This run uses the ASAP7 PDK with modified .lib files. The gates' delay, capacitance and power values were changed, so the results differ from those of the original ASAP7. The other PDK files (.lef, .gds, wire RC) are unchanged.

`src/rtl/nibble_serial_alu_ctrl.sv`:
```
// Nibble-serial sequencer: runs WIDTH-bit operations on an external 4-bit
// combinational ALU, one nibble per clock, LSB nibble first, chaining the
// carry/borrow through the ALU Cin/Cout pins.
//
// ALU control encoding (op[3]=invert A, op[2]=invert B, op[1:0]=function):
//   00 AND, 01 OR, 10 ADD, 11 compare (X[0] = sign ^ overflow).
//   The ALU adds A_in + B_in + Cin, so subtraction relies on this block
//   driving Cin=1 into the least-significant nibble.
// Illegal codes 0011, 1110 and 1111 skip the ALU entirely and report err.
module nibble_serial_alu_ctrl #(
    parameter int WIDTH = 16
) (
    input  logic             clk,
    input  logic             rst,
    input  logic             start,
    output logic             ready,
    input  logic [3:0]       op,
    input  logic [WIDTH-1:0] a,
    input  logic [WIDTH-1:0] b,
    output logic [WIDTH-1:0] result,
    output logic             zero,
    output logic             overflow,
    output logic             cout,
    output logic             err,
    output logic             done,
    output logic [3:0]       alu_cont,
    output logic [3:0]       alu_a,
    output logic [3:0]       alu_b,
    output logic             alu_cin,
    input  logic [3:0]       alu_x,
    input  logic             alu_ov,
    input  logic             alu_cout
);

    localparam int NIB = WIDTH / 4;
    localparam int IW  = (NIB > 1) ? $clog2(NIB) : 1;
    localparam logic [IW-1:0] LAST_IDX = IW'(NIB - 1);

    typedef enum logic [1:0] {
        S_IDLE,
        S_RUN,
        S_DONE
    } state_t;

    // Codes the ALU does not implement.
    function automatic logic op_illegal(input logic [3:0] o);
        return (o == 4'b0011) || (o == 4'b1110) || (o == 4'b1111);
    endfunction

    // Signed compare (lt with A/B as given, gt with A inverted).
    function automatic logic op_compare(input logic [3:0] o);
        return (o[1:0] == 2'b11);
    endfunction

    // Adder-based ops (add, subtract, compare) report overflow/carry.
    function automatic logic op_arith(input logic [3:0] o);
        return o[1];
    endfunction

    // Two's-complement negation of an inverted operand needs the +1 at nibble 0.
    function automatic logic op_first_cin(input logic [3:0] o);
        return o[1] & (o[2] | o[3]);
    endfunction

    state_t            state_q, state_d;
    logic [IW-1:0]     idx_q;
    logic [3:0]        op_q;
    logic [WIDTH-1:0]  a_q, b_q;
    logic              carry_q;
    logic [WIDTH-1:0]  result_q;
    logic              zero_q, overflow_q, cout_q, err_q;
    logic [WIDTH-1:0]  final_result;
    logic              accept;
    logic              is_last;

    assign ready   = (state_q == S_IDLE);
    assign done    = (state_q == S_DONE);
    assign accept  = start & ready;
    assign is_last = (idx_q == LAST_IDX);

    assign result   = result_q;
    assign zero     = zero_q;
    assign overflow = overflow_q;
    assign cout     = cout_q;
    assign err      = err_q;

    // State register.
    always_ff @(posedge clk) begin
        // NOTE: all clocked state uses non-blocking assignments so every
        // register samples pre-edge values regardless of statement order.
        if (rst) state_q <= S_IDLE;
        else     state_q <= state_d;
    end

    // Next-state logic: IDLE -> RUN/DONE on accept, RUN for NIB cycles, DONE for one.
    always_comb begin
        // NOTE: default first so no path leaves state_d unassigned (no latch).
        state_d = state_q;
        case (state_q)
            S_IDLE: if (start) state_d = op_illegal(op) ? S_DONE : S_RUN;
            S_RUN:  if (is_last) state_d = S_DONE;
            S_DONE: state_d = S_IDLE;
            default: state_d = S_IDLE;
        endcase
    end

    // Full-width value formed at the MS nibble edge; compares keep only the lt/gt bit.
    always_comb begin
        final_result = {alu_x, result_q[WIDTH-5:0]};
        if (op_compare(op_q)) final_result = {{(WIDTH-1){1'b0}}, alu_x[0]};
    end

    // Operand/op capture at accept.
    always_ff @(posedge clk) begin
        // NOTE: operand holding registers have no reset; they are only read
        // in RUN, which is always preceded by an accept that loads them.
        if (accept) begin
            op_q <= op;
            a_q  <= a;
            b_q  <= b;
        end
    end

    // Nibble index, carry chain, result and flag registers.
    always_ff @(posedge clk) begin
        if (rst) begin
            idx_q      <= '0;
            carry_q    <= 1'b0;
            result_q   <= '0;
            zero_q     <= 1'b0;
            overflow_q <= 1'b0;
            cout_q     <= 1'b0;
            err_q      <= 1'b0;
        end else if (accept) begin
            idx_q   <= '0;
            carry_q <= 1'b0;
            if (op_illegal(op)) begin
                result_q   <= '0;
                zero_q     <= 1'b1;
                overflow_q <= 1'b0;
                cout_q     <= 1'b0;
                err_q      <= 1'b1;
            end else begin
                err_q <= 1'b0;
            end
        end else if (state_q == S_RUN) begin
            carry_q <= alu_cout;
            if (is_last) begin
                idx_q      <= '0;
                result_q   <= final_result;
                zero_q     <= ~|final_result;
                overflow_q <= op_arith(op_q) & alu_ov;
                cout_q     <= op_arith(op_q) & alu_cout;
            end else begin
                idx_q                          <= idx_q + IW'(1);
                result_q[{idx_q, 2'b00} +: 4] <= alu_x;
            end
        end
    end

    // ALU drive: current nibble, chained carry, subtract code below the MS nibble for compares.
    always_comb begin
        alu_cont = 4'b0000;
        alu_a    = 4'b0000;
        alu_b    = 4'b0000;
        alu_cin  = 1'b0;
        if (state_q == S_RUN) begin
            alu_a    = a_q[{idx_q, 2'b00} +: 4];
            alu_b    = b_q[{idx_q, 2'b00} +: 4];
            alu_cin  = (idx_q == '0) ? op_first_cin(op_q) : carry_q;
            alu_cont = (op_compare(op_q) && !is_last) ? {op_q[3:2], 2'b10} : op_q;
        end
    end

endmodule

```
`config.mk`:
```
export PLATFORM = asap7
export DESIGN_NAME = nibble_serial_alu_ctrl
export DESIGN_NICKNAME = d
export VERILOG_FILES = /design/src/rtl/nibble_serial_alu_ctrl.sv
export SDC_FILE = /design/constraint.sdc
export NUM_CORES = 1
export LEC_CHECK = 0
export BC_NLDM_LIB_FILES = /design/modified/asap7sc7p5t_AO_RVT_FF_nldm_211120.lib /design/modified/asap7sc7p5t_INVBUF_RVT_FF_nldm_220122.lib /design/modified/asap7sc7p5t_OA_RVT_FF_nldm_211120.lib /design/modified/asap7sc7p5t_SIMPLE_RVT_FF_nldm_211120.lib /design/modified/asap7sc7p5t_SEQ_RVT_FF_nldm_220123.lib
export BUFFER_PORTS_ARGS = -buffer_cell BUFx2_ASAP7_75t_R
export CORE_MARGIN = 0.75
export CORE_UTILIZATION = 55
export CORNER = BC
export CTS_BUF_LIST = BUFx8_ASAP7_75t_R
export CTS_CLUSTER_SIZE = 20
export DETAILED_ROUTE_END_ITERATION = 16
export GPL_ROUTABILITY_DRIVEN = 0
export GPL_TIMING_DRIVEN = 0
export PLACE_DENSITY = 0.86
export SLEW_MARGIN = 10
export SYNTH_ARGS = -nofsm -noshare
export SYNTH_HDL_FRONTEND = slang
export SYNTH_SLANG_ARGS = --single-unit
```
`constraint.sdc`:
```
# times in ps, capacitances in fF
create_clock -name clk -period 130 [get_ports clk]
set_input_delay 0 -clock clk [delete_from_list [all_inputs] [get_ports clk]]
set_output_delay 0 -clock clk [all_outputs]
set_load 1 [all_outputs]
```
`asap7_excerpts/config.mk`:
```
# Excerpt of asap7/config.mk
# A value set with ?= is a default, which the design's own settings replace.
export DONT_USE_CELLS          = *x1p*_ASAP7* *xp*_ASAP7*
export DONT_USE_CELLS          += SDF* ICG*
export IO_PLACER_H             ?= M4
export IO_PLACER_V             ?= M5
export PLACE_DENSITY ?= 0.60
export MIN_ROUTING_LAYER       ?= M2
export MIN_CLK_ROUTING_LAYER   ?= M4
export MAX_ROUTING_LAYER       ?= M7
```
`asap7_excerpts/tech.lef`:
```
# Excerpt of asap7/lef/asap7_tech_1x_201209.lef
LAYER M1
  TYPE ROUTING ;
  DIRECTION VERTICAL ;
  PITCH 0.036 ;
  WIDTH 0.018 ;
END M1
LAYER M2
  TYPE ROUTING ;
  DIRECTION HORIZONTAL ;
  WIDTH 0.018 ;
  PITCH 0.045 0.036 ;
END M2
LAYER M3
  TYPE ROUTING ;
  DIRECTION VERTICAL ;
  PITCH 0.036 ;
  WIDTH 0.018 ;
END M3
LAYER M4
  TYPE ROUTING ;
  DIRECTION HORIZONTAL ;
  PITCH 0.048 ;
  WIDTH 0.024 ;
END M4
LAYER M5
  TYPE ROUTING ;
  DIRECTION VERTICAL ;
  PITCH 0.048 ;
  WIDTH 0.024 ;
END M5
LAYER M6
  TYPE ROUTING ;
  DIRECTION HORIZONTAL ;
  PITCH 0.064 ;
  WIDTH 0.032 ;
END M6
LAYER M7
  TYPE ROUTING ;
  DIRECTION VERTICAL ;
  PITCH 0.064 ;
  WIDTH 0.032 ;
  TYPE ROUTING ;
  DIRECTION VERTICAL ;
END M7
# Excerpt of asap7/lef/asap7sc7p5t_28_R_1x_220121a.lef
SITE asap7sc7p5t
  CLASS CORE ;
  SIZE 0.054 BY 0.270 ;
END asap7sc7p5t
```
`asap7_excerpts/setRC.tcl`:
```
# Excerpt of asap7/setRC.tcl
# Resistance in kohm and capacitance in fF, per um of wire. Final timing uses extracted values instead.
set_layer_rc -layer M2 -resistance 4.62311E-02 -capacitance 1.84542E-01
set_layer_rc -layer M3 -resistance 3.63251E-02 -capacitance 1.53955E-01
set_layer_rc -layer M4 -resistance 2.03083E-02 -capacitance 1.89434E-01
set_layer_rc -layer M5 -resistance 1.93005E-02 -capacitance 1.71593E-01
set_layer_rc -layer M6 -resistance 1.18619E-02 -capacitance 1.76146E-01
set_layer_rc -layer M7 -resistance 1.25311E-02 -capacitance 1.47030E-01
set_wire_rc -signal -resistance 3.23151E-02 -capacitance 1.73323E-01
set_wire_rc -clock -resistance 5.13971E-02 -capacitance 1.44549E-01
```
`asap7_excerpts/modified/cells.lib`:
```
/* Modified .lib (not the original ASAP7 values) */
/* An excerpt, not the whole library; the values are the modified ones that the flow read. Cells:
   for some kinds of gate, the type with the most instances after synthesis of the first run. Some
   cells of the worst setup path after layout of the first run are included. Some of that path's
   arcs have their delay table, with only the index points near the path's slews and loads. Of an
   arc's conditions, only those that set its delay on the path are kept. Further tables are
   examples, with their first few index points only. All files have the units and conditions of the
   first. Everything else is left out. */
/* /design/modified/asap7sc7p5t_AO_RVT_FF_nldm_211120.lib (modified) */
library (asap7sc7p5t_AO_RVT_FF_nldm_211120) {
  delay_model : table_lookup;
  capacitive_load_unit (1,ff);
  leakage_power_unit : "1pW";
  time_unit : "1ps";
  voltage_unit : "1V";
  nom_voltage : 0.77;
  lu_table_template (delay_template_7x7_x1) {
    variable_1 : input_net_transition;
    variable_2 : total_output_net_capacitance;
  }
  power_lut_template (power_template_7x7_x1) {
    variable_1 : input_transition_time;
    variable_2 : total_output_net_capacitance;
  }
  cell (AO21x1_ASAP7_75t_R) {
    area : 0.08748;
    leakage_power () {
      value : 148.447;
    }
    pin (Y) {
      direction : output;
      function : "(A1 * A2) + (B)";
      max_capacitance : 46.08;
      timing () {
        related_pin : "A1";
        timing_sense : positive_unate;
        timing_type : combinational;
        cell_rise (delay_template_7x7_x1) {
          index_1 ("5, 10");
          index_2 ("0.72, 1.44");
          values ( \
            "6.64497, 7.87082", \
            "7.11812, 8.34597" \
          );
        }
      }
      internal_power () {
        related_pin : "B";
        when : "(!A1 * !A2)";
        rise_power (power_template_7x7_x1) {
          index_1 ("5, 10");
          index_2 ("0.72, 1.44");
          values ( \
            "0.18809, 0.196939", \
            "0.179059, 0.18634" \
          );
        }
      }
    }
    pin (A1) {
      direction : input;
      capacitance : 0.638608;
      rise_capacitance : 0.638608;
      fall_capacitance : 0.629945;
    }
    pin (A2) {
      direction : input;
      capacitance : 0.653198;
      rise_capacitance : 0.653198;
      fall_capacitance : 0.653021;
    }
    pin (B) {
      direction : input;
      capacitance : 0.653497;
      rise_capacitance : 0.645623;
      fall_capacitance : 0.653497;
    }
  }
}
/* /design/modified/asap7sc7p5t_INVBUF_RVT_FF_nldm_220122.lib (modified) */
library (asap7sc7p5t_INVBUF_RVT_FF_nldm_211120) {
  lu_table_template (delay_template_7x7_x1) {
    variable_1 : input_net_transition;
    variable_2 : total_output_net_capacitance;
  }
  cell (BUFx2_ASAP7_75t_R) {
    area : 0.0729;
    leakage_power () {
      value : 118.291;
    }
    pin (Y) {
      direction : output;
      function : "A";
      max_capacitance : 92.16;
      timing () {
        related_pin : "A";
        timing_sense : positive_unate;
        timing_type : combinational;
        cell_rise (delay_template_7x7_x1) {
          index_1 ("5, 10");
          index_2 ("2.88, 5.76");
          values ( \
            "11.8137, 15.0126", \
            "13.0119, 16.2127" \
          );
        }
      }
    }
    pin (A) {
      direction : input;
      capacitance : 0.715532;
      rise_capacitance : 0.715532;
      fall_capacitance : 0.715115;
    }
  }
  cell (BUFx3_ASAP7_75t_R) {
    area : 0.08748;
    pin (Y) {
      direction : output;
      function : "A";
      max_capacitance : 92.16;
      timing () {
        related_pin : "A";
        timing_sense : positive_unate;
        timing_type : combinational;
        cell_rise (delay_template_7x7_x1) {
          index_1 ("5, 10, 20");
          index_2 ("1.44, 2.88");
          values ( \
            "9.0473, 10.3511", \
            "10.2397, 11.5265", \
            "12.3439, 13.6461" \
          );
        }
        cell_fall (delay_template_7x7_x1) {
          index_1 ("5, 10");
          index_2 ("1.44, 2.88, 5.76");
          values ( \
            "9.49673, 10.7528, 12.8716", \
            "10.7556, 12.0126, 14.1261" \
          );
        }
      }
    }
    pin (A) {
      direction : input;
      capacitance : 0.859956;
      rise_capacitance : 0.859774;
      fall_capacitance : 0.859956;
    }
  }
  cell (INVx1_ASAP7_75t_R) {
    area : 0.04374;
    leakage_power () {
      value : 54.4691;
    }
    pin (Y) {
      direction : output;
      function : "!A";
      max_capacitance : 46.08;
      timing () {
        related_pin : "A";
        timing_sense : negative_unate;
        timing_type : combinational;
        cell_rise (delay_template_7x7_x1) {
          index_1 ("5, 10");
          index_2 ("0.72, 1.44, 2.88");
          values ( \
            "4.42733, 6.11076, 9.4072", \
            "5.68724, 7.54427, 10.8259" \
          );
        }
      }
    }
    pin (A) {
      direction : input;
      capacitance : 0.670042;
      rise_capacitance : 0.670004;
      fall_capacitance : 0.670042;
    }
  }
}
/* /design/modified/asap7sc7p5t_OA_RVT_FF_nldm_211120.lib (modified) */
library (asap7sc7p5t_OA_RVT_FF_nldm_211120) {
  lu_table_template (delay_template_7x7_x1) {
    variable_1 : input_net_transition;
    variable_2 : total_output_net_capacitance;
  }
  cell (OA211x2_ASAP7_75t_R) {
    area : 0.11664;
    leakage_power () {
      value : 109.87;
    }
    pin (Y) {
      direction : output;
      function : "(A1 * B * C) + (A2 * B * C)";
      max_capacitance : 92.16;
      timing () {
        related_pin : "B";
        timing_sense : positive_unate;
        timing_type : combinational;
        when : "(A1 * A2 * C)";
        cell_fall (delay_template_7x7_x1) {
          index_1 ("5, 10");
          index_2 ("1.44, 2.88");
          values ( \
            "16.8768, 18.7769", \
            "17.922, 19.8199" \
          );
        }
      }
    }
    pin (A1) {
      direction : input;
      capacitance : 0.741397;
      rise_capacitance : 0.735195;
      fall_capacitance : 0.741397;
    }
    pin (A2) {
      direction : input;
      capacitance : 0.781474;
      rise_capacitance : 0.780992;
      fall_capacitance : 0.781474;
    }
    pin (B) {
      direction : input;
      capacitance : 0.598713;
      rise_capacitance : 0.598713;
      fall_capacitance : 0.589499;
    }
    pin (C) {
      direction : input;
      capacitance : 0.612748;
      rise_capacitance : 0.612748;
      fall_capacitance : 0.601625;
    }
  }
  cell (OA21x2_ASAP7_75t_R) {
    area : 0.10206;
    pin (Y) {
      direction : output;
      function : "(A1 * B) + (A2 * B)";
      max_capacitance : 92.16;
      timing () {
        related_pin : "A2";
        timing_sense : positive_unate;
        timing_type : combinational;
        cell_fall (delay_template_7x7_x1) {
          index_1 ("5, 10");
          index_2 ("1.44, 2.88");
          values ( \
            "11.1479, 12.788", \
            "12.07, 13.6765" \
          );
        }
      }
    }
    pin (A1) {
      direction : input;
      capacitance : 0.847149;
      rise_capacitance : 0.835864;
      fall_capacitance : 0.847149;
    }
    pin (A2) {
      direction : input;
      capacitance : 0.888431;
      rise_capacitance : 0.888431;
      fall_capacitance : 0.888337;
    }
    pin (B) {
      direction : input;
      capacitance : 0.87176;
      rise_capacitance : 0.87176;
      fall_capacitance : 0.862075;
    }
  }
}
/* /design/modified/asap7sc7p5t_SIMPLE_RVT_FF_nldm_211120.lib (modified) */
library (asap7sc7p5t_SIMPLE_RVT_FF_nldm_250407) {
  lu_table_template (delay_template_7x7) {
    variable_1 : input_net_transition;
    variable_2 : total_output_net_capacitance;
  }
  power_lut_template (power_template_7x7) {
    variable_1 : input_transition_time;
    variable_2 : total_output_net_capacitance;
  }
  cell (AND2x2_ASAP7_75t_R) {
    area : 0.08748;
    cell_leakage_power : 129.773;
    leakage_power () {
      value : 129.773;
    }
    pin (Y) {
      direction : output;
      function : "(A * B)";
      max_capacitance : 92.16;
      timing () {
        related_pin : "A";
        timing_sense : positive_unate;
        timing_type : combinational;
        cell_rise (delay_template_7x7) {
          index_1 ("5, 10");
          index_2 ("1.44, 2.88, 5.76");
          values ( \
            "7.6231, 8.9284, 11.1801", \
            "8.13192, 9.43597, 11.6847" \
          );
        }
      }
    }
    pin (A) {
      direction : input;
      capacitance : 0.672977;
      rise_capacitance : 0.672977;
      fall_capacitance : 0.659541;
    }
    pin (B) {
      direction : input;
      capacitance : 0.686643;
      rise_capacitance : 0.685605;
      fall_capacitance : 0.686643;
    }
  }
  cell (NAND2x1_ASAP7_75t_R) {
    area : 0.08748;
    cell_leakage_power : 62.0694;
    leakage_power () {
      value : 62.0694;
    }
    pin (Y) {
      direction : output;
      function : "(!A) + (!B)";
      max_capacitance : 46.08;
      timing () {
        related_pin : "B";
        timing_sense : negative_unate;
        timing_type : combinational;
        cell_fall (delay_template_7x7) {
          index_1 ("10, 20");
          index_2 ("0.72, 1.44");
          values ( \
            "4.47451, 5.79373", \
            "5.41906, 7.17024" \
          );
        }
      }
    }
    pin (A) {
      direction : input;
      capacitance : 1.13293;
      rise_capacitance : 1.13293;
      fall_capacitance : 1.09758;
    }
    pin (B) {
      direction : input;
      capacitance : 1.13458;
      rise_capacitance : 1.13289;
      fall_capacitance : 1.13458;
    }
  }
  cell (NOR2x1_ASAP7_75t_R) {
    area : 0.08748;
    cell_leakage_power : 51.3776;
    leakage_power () {
      value : 51.3776;
    }
    pin (Y) {
      direction : output;
      function : "(!A * !B)";
      max_capacitance : 46.08;
      timing () {
        related_pin : "A";
        timing_sense : negative_unate;
        timing_type : combinational;
        cell_rise (delay_template_7x7) {
          index_1 ("5, 10");
          index_2 ("0.72, 1.44, 2.88");
          values ( \
            "5.14832, 6.5817, 9.3852", \
            "6.07307, 7.5522, 10.3697" \
          );
        }
      }
      internal_power () {
        related_pin : "B";
        rise_power (power_template_7x7) {
          index_1 ("5, 10, 20");
          index_2 ("0.72, 1.44, 2.88");
          values ( \
            "0.617744, 0.63202, 0.643502", \
            "0.601871, 0.61371, 0.629312", \
            "0.599066, 0.605073, 0.615024" \
          );
        }
      }
    }
    pin (A) {
      direction : input;
      capacitance : 1.30733;
      rise_capacitance : 1.2633;
      fall_capacitance : 1.30733;
    }
    pin (B) {
      direction : input;
      capacitance : 1.32503;
      rise_capacitance : 1.32503;
      fall_capacitance : 1.32268;
    }
  }
  cell (OR3x1_ASAP7_75t_R) {
    area : 0.08748;
    cell_leakage_power : 114.307;
    leakage_power () {
      value : 114.307;
    }
    pin (Y) {
      direction : output;
      function : "(A) + (B) + (C)";
      max_capacitance : 46.08;
      timing () {
        related_pin : "A";
        timing_sense : positive_unate;
        timing_type : combinational;
        cell_rise (delay_template_7x7) {
          index_1 ("5, 10, 20");
          index_2 ("0.72, 1.44");
          values ( \
            "5.29233, 6.39503", \
            "6.03787, 7.14196", \
            "7.05621, 8.1762" \
          );
        }
      }
    }
    pin (A) {
      direction : input;
      capacitance : 0.692917;
      rise_capacitance : 0.692917;
      fall_capacitance : 0.691615;
    }
    pin (B) {
      direction : input;
      capacitance : 0.649978;
      rise_capacitance : 0.637548;
      fall_capacitance : 0.649978;
    }
    pin (C) {
      direction : input;
      capacitance : 0.685044;
      rise_capacitance : 0.671153;
      fall_capacitance : 0.685044;
    }
  }
}
/* /design/modified/asap7sc7p5t_SEQ_RVT_FF_nldm_220123.lib (modified) */
library (asap7sc7p5t_SEQ_RVT_FF_nldm_220123) {
  lu_table_template (delay_template_7x7) {
    variable_1 : input_net_transition;
    variable_2 : total_output_net_capacitance;
  }
  power_lut_template (passive_power_template_7x1) {
    variable_1 : input_transition_time;
  }
  cell (DFFHQNx1_ASAP7_75t_R) {
    area : 0.2916;
    leakage_power () {
      value : 247.145;
    }
    pin (QN) {
      direction : output;
      function : "IQN";
      max_capacitance : 46.08;
    }
    pin (CLK) {
      direction : input;
      capacitance : 0.469809;
      rise_capacitance : 0.465704;
      fall_capacitance : 0.469809;
      internal_power () {
        when : "(!D * !QN)";
        fall_power (passive_power_template_7x1) {
          index_1 ("5, 10");
          values ( \
            "0.744537, 0.738527" \
          );
        }
      }
    }
    pin (D) {
      direction : input;
      capacitance : 0.559215;
      rise_capacitance : 0.559215;
      fall_capacitance : 0.55733;
    }
    ff (IQN,IQNN) {
      clocked_on : "CLK";
      next_state : "!D";
    }
  }
  cell (DFFHQNx2_ASAP7_75t_R) {
    area : 0.30618;
    pin (QN) {
      direction : output;
      function : "IQN";
      max_capacitance : 92.16;
      timing () {
        related_pin : "CLK";
        timing_sense : non_unate;
        timing_type : rising_edge;
        cell_rise (delay_template_7x7) {
          index_1 ("5, 10");
          index_2 ("1.44, 2.88");
          values ( \
            "23.6232, 25.9361", \
            "24.5633, 26.8748" \
          );
        }
      }
    }
    pin (CLK) {
      direction : input;
      capacitance : 0.469763;
      rise_capacitance : 0.465673;
      fall_capacitance : 0.469763;
    }
    pin (D) {
      direction : input;
      capacitance : 0.559398;
      rise_capacitance : 0.559398;
      fall_capacitance : 0.557489;
    }
    ff (IQN,IQNN) {
      clocked_on : "CLK";
      next_state : "!D";
    }
  }
}
```
The following results are with the modified .lib, not the original.
; ---- Use of the excerpt's cells after synthesis of the first run
[synth_cell_usage]
columns = cell, n, total_area_um2
row1 = DFFHQNx1, 61, 17.788
row2 = INVx1, 48, 2.100
row3 = AO21x1, 46, 4.024
row4 = NOR2x1, 30, 2.624
row5 = AND2x2, 27, 2.362
row6 = OA211x2, 20, 2.333
row7 = NAND2x1, 19, 1.662
row8 = OA21x2, 12, 1.225
row9 = BUFx2, 10, 0.729
row10 = BUFx3, 6, 0.525
row11 = OR3x1, 5, 0.437
row12 = other types (19), 48, 5.613
row13 = total, 332, 41.422

; ---- Cell delays on the worst setup path of the routed design of the first run
; Loads are pin plus wire capacitance. Wire resistance can move a delay away from a plain table lookup.
[layout_path_start]
kind = reg-to-output
launch_clock_arrival_ps = 30.9
[layout_path_arcs]
columns = cell, arc, edges, input_wire_delay_ps, input_slew_ps, fanout, load_fF, arc_delay_ps, out_arrival_ps
row1 = DFFHQNx2, CLK->QN, rise->rise, 0.0, 7.7, 2, 2.83, 26.3, 57.1
row2 = BUFx3, A->Y, rise->rise, 0.3, 12.1, 2, 2.13, 11.2, 68.6
row3 = BUFx2, A->Y, rise->rise, 0.2, 6.1, 4, 4.47, 13.5, 82.3
row4 = NAND2x1, B->Y, rise->fall, 0.8, 13.5, 1, 1.11, 5.6, 88.7
row5 = OA211x2, B->Y, fall->fall, 0.2, 7.0, 1, 1.09, 16.8, 105.6
row6 = OA21x2, A2->Y, fall->fall, 0.1, 6.7, 1, 1.35, 11.3, 117.1
row7 = BUFx3, A->Y, fall->fall, 0.2, 5.3, 1, 1.22, 9.3, 126.6
[layout_capture]
t_arrival_ps = 126.7
required_time_ps = 130.0
setup_slack_ps = 3.3

The following results are with the modified .lib, not the original.
==> impl_metrics.env, run 1 <==
export IMPL_syn_nets=377
export IMPL_drv_slew=0
export IMPL_yosysTopAreaCell="DFFHQNx1"
export IMPL_syn2layout_area_growth_pct=44.3
export IMPL_post_route_cell_area_um2=59.8
export IMPL_rows=31
export IMPL_synthTopCellsByArea="DFFHQNx1 43%, AO21x1 9.7%, NOR2x1 6.3%"
export IMPL_avgSynthCellArea_um2=0.125
export IMPL_critPathMaxFanout=4
export IMPL_path_cells="BUFx3 > BUFx2 > NAND2x1 > OA211x2 > OA21x2 > BUFx3"
export IMPL_critPathLaunchType="flop"
export IMPL_ctsRootBufferMaster="BUFx8"
export IMPL_ant_nets=0
export IMPL_dr_pass1_iters=4
export IMPL_htreeDepth=3
export IMPL_mostFrequentLayoutCell="BUFx2"
export IMPL_tritoncts="built"
export IMPL_die_area_um2=104
export IMPL_die_h_um=10.2
export IMPL_path_clk_slew_ps=8
export IMPL_yosys_cell_types_count=30
export IMPL_skew_ps=1.63
export IMPL_max_slew_margin_pct=87.7
export IMPL_critPathMaxStageDelay_ps=26
export IMPL_whs_ps=1.06
export IMPL_cp_top_family="buffers and inverters"
export IMPL_fmax_ghz=7.89
export IMPL_r2r_slack_ps=5
export IMPL_cap_violations=0
export IMPL_reg2reg_depth=8
export IMPL_path_buf_inv=3
export IMPL_worstMarginPinSlew_ps=39.5
export IMPL_crit_start="idx_q[1]$_SDFFE_PP0P_"
export IMPL_crit_slowest_cell="DFFHQNx2"
export IMPL_drive_gt1_share_pct=54.9
export IMPL_route_detailed_drc=0
export IMPL_wl_per_cell_um=1.78
export IMPL_post_route_min_period_ps=127
export IMPL_ys_seq_area_share_pct=42.9
export IMPL_grt_pass1_wl_um=1670
export IMPL_p_total_uw=2360
export IMPL_rr_endpoint="result[5]$_SDFFE_PP0P_"
export IMPL_final_cell_mix="192 x BUFx2, 57 x DFFHQNx1, 48 x INVx1, 46 x AO21x1, 30 x NOR2x1"
export IMPL_placed_area_um2=49.0
export IMPL_tns_ps=0
export IMPL_overflow=0
export IMPL_clock_tree_buffer_depth=2
export IMPL_netlist_instances=332
export IMPL_wl_m3_um=552
export IMPL_diodes=0
export IMPL_grt_max_degree=11
export IMPL_worstSkewPairLatency_ps=31
export IMPL_critPathArrivalTime_ps=127
export IMPL_m2_length_um=353
export IMPL_crit_type="reg -> out"
export IMPL_routed_wl_um=1070
export IMPL_grt_total_usage_pct=13.0
export IMPL_syn_area_um2=41.4
export IMPL_ir_drop_mv=12.3
export IMPL_powerDensity_nw_per_um2=39400
export IMPL_status="finished, final reports clean"
export IMPL_port_buffers=79
export IMPL_ys_seq_elements=61
export IMPL_required_ps=130
export IMPL_viasPerCell=6.46
export IMPL_r2r_start="idx_q[1]$_SDFFE_PP0P_"
export IMPL_power_leakage_uw=0.0550
export IMPL_ys_warnings_count=1
export IMPL_holdCritPathClass="in -> reg"
export IMPL_drt_iter0_drc=79
export IMPL_finalHoldViolCount=0
export IMPL_pin_count=80
export IMPL_m4_length_um=112
export IMPL_core_um2=72.3
export IMPL_worstSetupEndpoint="alu_a[3]"
export IMPL_post_route_period_util_pct=97.5
export IMPL_worstSetupEndpointType="primary output"
export IMPL_die_w_um=10.2
export IMPL_grt_pass1_vias=3694
export IMPL_clock_sinks=61
export IMPL_initial_utilization_pct=57.3
export IMPL_finalNetCount=580
export IMPL_setup_viol=0
export IMPL_cp_depth=6
export IMPL_path_common_cell="BUFx3"
export IMPL_post_dp_hpwl_um=635
export IMPL_numCtsBuffers=9
export IMPL_vias=3883
export IMPL_synth_top_area_share_pct=42.9
[per-layer routing]
metal | global-route usage [%] | up-vias | part of all wire [%]
M1 | - | 1509 | -
M2 | 26.8 | 1999 | 33
M3 | 27.7 | 311 | 52
M4 | 3.39 | 64 | 10
M5 | 5.55 | 0 | 4.8
M6 | 0 | 0 | 0
M7 | 0 | - | 0
[synthesized netlist by cell type]
cell	instances
DFFHQNx1	61
INVx1	48
AO21x1	46
NOR2x1	30
AND2x2	27
OA211x2	20
NAND2x1	19
OA21x2	12
BUFx2	10
OAI22x1	9
AND3x1	7
AND4x1	7
BUFx3	6
OR3x1	5
AO22x1	3
AO32x1	3
BUFx4f	3
AOI21x1	2
INVx2	2
OR4x1	2
AND3x4	1
AND5x1	1
AO221x1	1
AOI211x1	1
BUFx6f	1
INVx3	1
NOR2x2	1
OAI21x1	1
OR2x2	1
OR5x1	1
[cells by family after synthesis]
logic type	count (synthesis)	share of synthesized area [%]
AND/OR/NAND/NOR	102	22.4
flip-flops	61	42.9
buffers and inverters	71	9.75
AO/OA/AOI/OAI	98	24.9
[power breakdown]
group	internal, uW	switching, uW	total, uW
clock network	544	269	814
logic	403	232	635
registers	843	62.7	906
[cell type report]
class / instances / area (um^2)
multi-input combinational: 200 / 19.6
sequential: 61 / 17.8
timing repair buffer: 192 / 14.1
fill: 305 / 12.6
inverter: 51 / 2.29
buffer: 20 / 2.07
tap: 62 / 1.81
clock buffer: 10 / 1.75
clock inverter: 5 / 0.321
[flip-flops by register name (all words and copies together) (netlist names)]
signal and flops:
op_q 4, zero 1, err 1, overflow 1
cout 1, b_q 16, a_q 16, state_q 2
carry_q 1, idx_q 2, result 16
[metrics by stage]
| stage | worst slack (ps) | cells | utilization, % |
|---|---|---|---|
| final | 3.28 | 601 | 82.6 |
| after global routing | -0.462 | 601 | 82.6 |
| after CTS | 0.331 | 590 | 81.2 |
| after detailed placement | 19.6 | 473 | 67.7 |
| after global placement | 20.3 | 473 | 67.7 |
| after floorplan | 25.5 | 332 | - |
[tightest hold or removal path: cells and delay by family]
family | cells | cell delay (ps)
compound gates | 2 | 12
buf+inv | 2 | 21
simple gates | 1 | 5
[timing repair]
item | in CTS | in global routing
gates cloned | 0 | 1
hold buffers | 101 | 6
gates resized for setup | 10 | 5
setup endpoints to repair | 10 | 10
hold endpoints to repair | 58 | 7
setup buffers | 1 | 4
[worst min-delay path by stage]
stage          startpoint  cells past startpoint                      to  slack (ps)
2_1_floorplan    alu_x[1]                      1  result[1]$_SDFFE_PP0P_         0.6
6_report         alu_x[0]                      5  result[0]$_SDFFE_PP0P_           1
4_1_cts             op[0]                      3       op_q[0]$_DFFE_PP_         -15
5_1_grt          alu_x[0]                      5  result[0]$_SDFFE_PP0P_           1
3_3_place_gp         b[1]                      2        b_q[1]$_DFFE_PP_          10
3_5_place_dp         b[0]                      2        b_q[0]$_DFFE_PP_          10
(Power assumes the default switching activity.)
==> run 2: changes to the inputs <==
--- a/config.mk
+++ b/config.mk
@@ -16,5 +16,5 @@
 export GPL_ROUTABILITY_DRIVEN = 0
 export GPL_TIMING_DRIVEN = 0
-export PLACE_DENSITY = 0.86
+export PLACE_DENSITY_LB_ADDON = 0.05
 export SLEW_MARGIN = 10
 export SYNTH_ARGS = -nofsm -noshare
==> constraint.sdc (replaced) <==
# times in ps, capacitances in fF
create_clock -name clk -period 130 [get_ports clk]
set_input_delay 6.5 -clock clk [delete_from_list [all_inputs] [get_ports clk]]
set_output_delay 6.5 -clock clk [all_outputs]
set_load 1 [all_outputs]
The following results are with the modified .lib, not the original.
==> impl_metrics.env, run 2 (synthesis results as in run 1) <==
export IMPL_viasPerCell=6.18
export IMPL_mostFrequentLayoutCell="BUFx2"
export IMPL_ir_drop_mv=12.5
export IMPL_drt_iter0_drc=110
export IMPL_skew_ps=1.91
export IMPL_ant_nets=0
export IMPL_htreeDepth=3
export IMPL_tns_ps=-48.2
export IMPL_vias=3576
export IMPL_combPwrFrac_pct=24.2
export IMPL_setup_viol=8
export IMPL_p_sw_share_pct=23.9
export IMPL_grt_setup_unrepaired="true"
export IMPL_holdCritPathClass="in -> reg"
export IMPL_p_clk_share_pct=37.8
export IMPL_critPathArrivalTime_ps=130
export IMPL_worstMarginPinSlew_ps=37.4
export IMPL_die_h_um=10.2
export IMPL_diodes=0
export IMPL_critPathMaxFanout=7
export IMPL_final_cell_mix="160 x BUFx2, 57 x DFFHQNx1, 48 x INVx1, 46 x AO21x1, 30 x NOR2x1"
export IMPL_wl_per_cell_um=1.63
export IMPL_critPathLaunchType="flop"
export IMPL_drv_slew=0
export IMPL_fin_util_pct=81.4
export IMPL_ctsRootBufferMaster="BUFx8"
export IMPL_die_area_um2=104
export IMPL_power_internal_uw=1810
export IMPL_initial_utilization_pct=57.3
export IMPL_finalNetCount=557
export IMPL_fmax_ghz=7.33
export IMPL_rows=31
export IMPL_fin_ws_ps=-6.43
export IMPL_path_clk_slew_ps=9
export IMPL_route_detailed_drc=0
export IMPL_max_slew_margin_pct=88.3
export IMPL_r2r_start="idx_q[0]$_SDFFE_PP0P_"
export IMPL_violations="setup timing"
export IMPL_syn2layout_area_growth_pct=42.1
export IMPL_power_leakage_uw=0.0557
export IMPL_crit_type="reg -> out"
export IMPL_post_dp_hpwl_um=631
export IMPL_cap_violations=0
export IMPL_pin_count=80
export IMPL_tritoncts="built"
export IMPL_powerDensity_nw_per_um2=40300
export IMPL_status="finished with violations"
export IMPL_numCtsBuffers=9
export IMPL_overflow=0
export IMPL_post_route_period_util_pct=105
export IMPL_clock_tree_buffer_depth=2
export IMPL_clock_sinks=61
export IMPL_worstSetupEndpointType="primary output"
export IMPL_p_total_uw=2370
export IMPL_p_seq_share_pct=38.0
export IMPL_min_from="op[0]"
export IMPL_worstSkewPairLatency_ps=31
export IMPL_die_w_um=10.2
export IMPL_grt_pass1_wl_um=1500
export IMPL_core_um2=72.3
export IMPL_port_buffers=79
export IMPL_grt_max_degree=12
export IMPL_grt_pass1_vias=3653
export IMPL_routed_wl_um=941
export IMPL_finalHoldViolCount=0
export IMPL_stdcell_count=579
export IMPL_grt_total_usage_pct=11.6
export IMPL_post_route_min_period_ps=136
export IMPL_dr_pass1_iters=4
export IMPL_drive_gt1_share_pct=53.2
export IMPL_required_ps=124
export IMPL_placedCellCount=473
export IMPL_p_sw_uw=566
export IMPL_crit_start="idx_q[1]$_SDFFE_PP0P_"
[run 2: changes by cell type in the layout (fill, tap and decap cells not counted), sizes merged]
cell  delta
BUF     -22
[run 2: metal layers]
layer,track usage [%],routed length [um],vias to the layer above
M1,-,-,1464
M2,22.2,325,1853
M3,25.6,484,205
M4,3.31,84,54
M5,5.05,47,0
M6,0,0,0
M7,0,0,-
[run 2: worst paths after layout]
kind	to	slack, ps	depth (start not counted)
worst min-delay path	op_q[0]$_DFFE_PP_	0.8	4
worst max register to register	result[7]$_SDFFE_PP0P_	13	7
worst min register to register	result[6]$_SDFFE_PP0P_	23	1
worst max-delay path	alu_a[0]	-6	6
[run 2: metrics by stage]
step                cell area, um^2  setup slack (ps)  hold slack, ps
finish                         58.9             -6.43           0.781
floorplan                      41.4              25.5            7.13
CTS                            58.3             -5.03           0.534
global route                   58.9             -10.3           0.408
global placement               49.0              12.2            16.4
detailed placement             49.0              12.4            16.5
[run 2: power by group through the flow]
stage          Combinational, uW  Sequential [uW]  Clock (uW)
3_5_place_dp                 469              919           0
2_1_floorplan                366              913           0
3_3_place_gp                 466              918           0
5_1_grt                      592              905         919
6_report                     575              901         896
4_1_cts                      564              901         896
[run 2: timing repair]
action	4_1_cts	5_1_grt
hold buffers	81	0
endpoints found under the setup margin	10	10
gates resized for setup	22	8
setup buffers	6	0
hold endpoints to repair	55	0
pin swaps	0	0
gates cloned	1	2
[run 2: worst max-delay path: stages (launching register included)]
cell and delay (ps):
DFFHQNx2 27, BUFx6f 14, BUFx12f 11, NAND2x1 5
OA211x2 16, OA21x2 11, BUFx2 10
[run 2: final cells by class]
cell class / count / area (um^2)
multi-input cells: 200 / 19.7
flip-flops and latches: 61 / 17.8
fillers: 368 / 13.5
repair buffers: 169 / 12.6
plain buffers: 20 / 2.33
inverters: 51 / 2.29
clock buffers: 11 / 1.92
well taps: 62 / 1.81
clock inverters: 5 / 0.394
==> run 3: changes to the inputs <==
- GPL_TIMING_DRIVEN: 0 -> 1
- PLACE_DENSITY: default -> 0.82
- PLACE_DENSITY_LB_ADDON: 0.05 -> default
The following results are with the modified .lib, not the original.
==> impl_metrics.env, run 3 (synthesis results as in run 1) <==
export IMPL_clock_tree_buffer_depth=2
export IMPL_power_leakage_uw=0.0525
export IMPL_routed_wl_um=939
export IMPL_finalNetCount=541
export IMPL_placedCellCount=460
export IMPL_setup_viol=5
export IMPL_grt_total_usage_pct=11.4
export IMPL_mostFrequentLayoutCell="BUFx2"
export IMPL_drt_iter0_drc=62
export IMPL_crit_type="reg -> out"
export IMPL_rr_endpoint="result[10]$_SDFFE_PP0P_"
export IMPL_wl_per_cell_um=1.67
export IMPL_drv_slew=0
export IMPL_stdcell_count=562
export IMPL_tritoncts="built"
export IMPL_r2r_start="idx_q[1]$_SDFFE_PP0P_"
export IMPL_overflow=0
export IMPL_reg2reg_depth=6
export IMPL_die_w_um=10.2
export IMPL_route_detailed_drc=0
export IMPL_post_route_cell_area_um2=57.1
export IMPL_ctsRootBufferMaster="BUFx8"
export IMPL_rows=31
export IMPL_ant_nets=0
export IMPL_powerDensity_nw_per_um2=40700
export IMPL_diodes=0
export IMPL_core_um2=72.3
export IMPL_clock_sinks=61
export IMPL_finalHoldViolCount=0
export IMPL_final_cell_mix="157 x BUFx2, 57 x DFFHQNx1, 46 x INVx1, 46 x AO21x1, 30 x NOR2x1"
export IMPL_viasPerCell=6.35
export IMPL_fmax_ghz=7.61
export IMPL_path_clk_slew_ps=8
export IMPL_port_buffers=79
export IMPL_grt_pass1_vias=3385
export IMPL_dr_pass1_iters=4
export IMPL_die_area_um2=104
export IMPL_critPathLaunchType="flop"
export IMPL_holdCritPathClass="in -> reg"
export IMPL_violations="setup timing"
export IMPL_crit_start="idx_q[1]$_SDFFE_PP0P_"
export IMPL_skew_ps=1.52
export IMPL_placed_area_um2=48.0
export IMPL_drive_gt1_share_pct=51.8
export IMPL_required_ps=124
export IMPL_htreeDepth=3
export IMPL_post_dp_hpwl_um=594
export IMPL_critPathMaxFanout=13
export IMPL_whs_ps=0.825
export IMPL_syn2layout_area_growth_pct=37.9
export IMPL_grt_setup_unrepaired="true"
export IMPL_pin_count=80
export IMPL_worstMarginPinSlew_ps=51.8
export IMPL_die_h_um=10.2
export IMPL_worstSetupEndpointType="primary output"
export IMPL_max_slew_margin_pct=83.8
export IMPL_numCtsBuffers=9
export IMPL_post_route_period_util_pct=101
export IMPL_worstSetupEndpoint="alu_b[2]"
export IMPL_grt_max_degree=44
export IMPL_worstSkewPairLatency_ps=31
export IMPL_r2r_slack_ps=12
export IMPL_fin_ws_ps=-1.33
export IMPL_vias=3570
export IMPL_status="finished with violations"
export IMPL_ir_drop_mv=11.5
export IMPL_post_route_min_period_ps=131
export IMPL_cap_violations=0
export IMPL_grt_pass1_wl_um=1500
export IMPL_fin_util_pct=79.0
export IMPL_initial_utilization_pct=57.3
export IMPL_critPathArrivalTime_ps=125
[run 3: worst min-delay path by stage]
stage | start | to | slack [ps] | depth (start not counted)
global placement | a[6] | a_q[6]$_DFFE_PP_ | 16 | 2
CTS | rst | result[0]$_SDFFE_PP0P_ | 0.06 | 3
detailed placement | a[4] | a_q[4]$_DFFE_PP_ | 17 | 2
finish | alu_x[1] | result[13]$_SDFFE_PP0P_ | 0.8 | 4
floorplan | alu_x[1] | result[1]$_SDFFE_PP0P_ | 7 | 1
global route | alu_x[2] | result[14]$_SDFFE_PP0P_ | 0.2 | 4
[run 3: area by class of cell]
cell class                 instances  area, um^2
clock buffer                      11        1.92
timing repair buffer             173        13.2
sequential                        61        17.8
fill                             311        15.2
clock inverter                     4       0.277
tap                               62        1.81
multi-input combinational        200        19.7
inverter                          51        2.33
[run 3: power breakdown]
part,internal [uW],leakage (uW),switching [uW]
registers,843,0.0162,62.0
logic,343,0.0338,213
clock network,595,0.00258,267
[run 3: stage by stage]
step / power, uW / TNS, ps / worst slack, ps
floorplan: 1280 / 0 / 25.5
global placement: 1370 / 0 / 14.1
detailed placement: 1370 / 0 / 11.9
CTS: 2300 / -0.508 / -0.315
global route: 2370 / -30.2 / -4.83
finish: 2320 / -5.78 / -1.33
[run 3: routing by layer]
metal  up-vias  routed length, um  part of all wire [%]  track usage, %
M7           -                  0                     0               0
M6           0                  0                     0               0
M5           0                 38                   4.0            3.87
M4          52                 76                   8.1            3.27
M3         230                482                    51            23.7
M2        1857                342                    36            24.7
M1        1431                  -                     -               -
[run 3: worst max-delay path: stages, from the launching register on]
cell	delay, ps
DFFHQNx2	33
BUFx12f	14
NAND2x1	5
OA211x2	16
OA21x2	11
BUFx2	10
[run 3: repair_timing]
item / in CTS / in global routing
endpoints found under the setup margin: 10 / 9
hold endpoints to repair: 55 / 2
gates resized for setup: 7 / 12
pin swaps: 0 / 1
setup buffers: 3 / 1
hold buffers: 80 / 2
gates cloned: 0 / 2
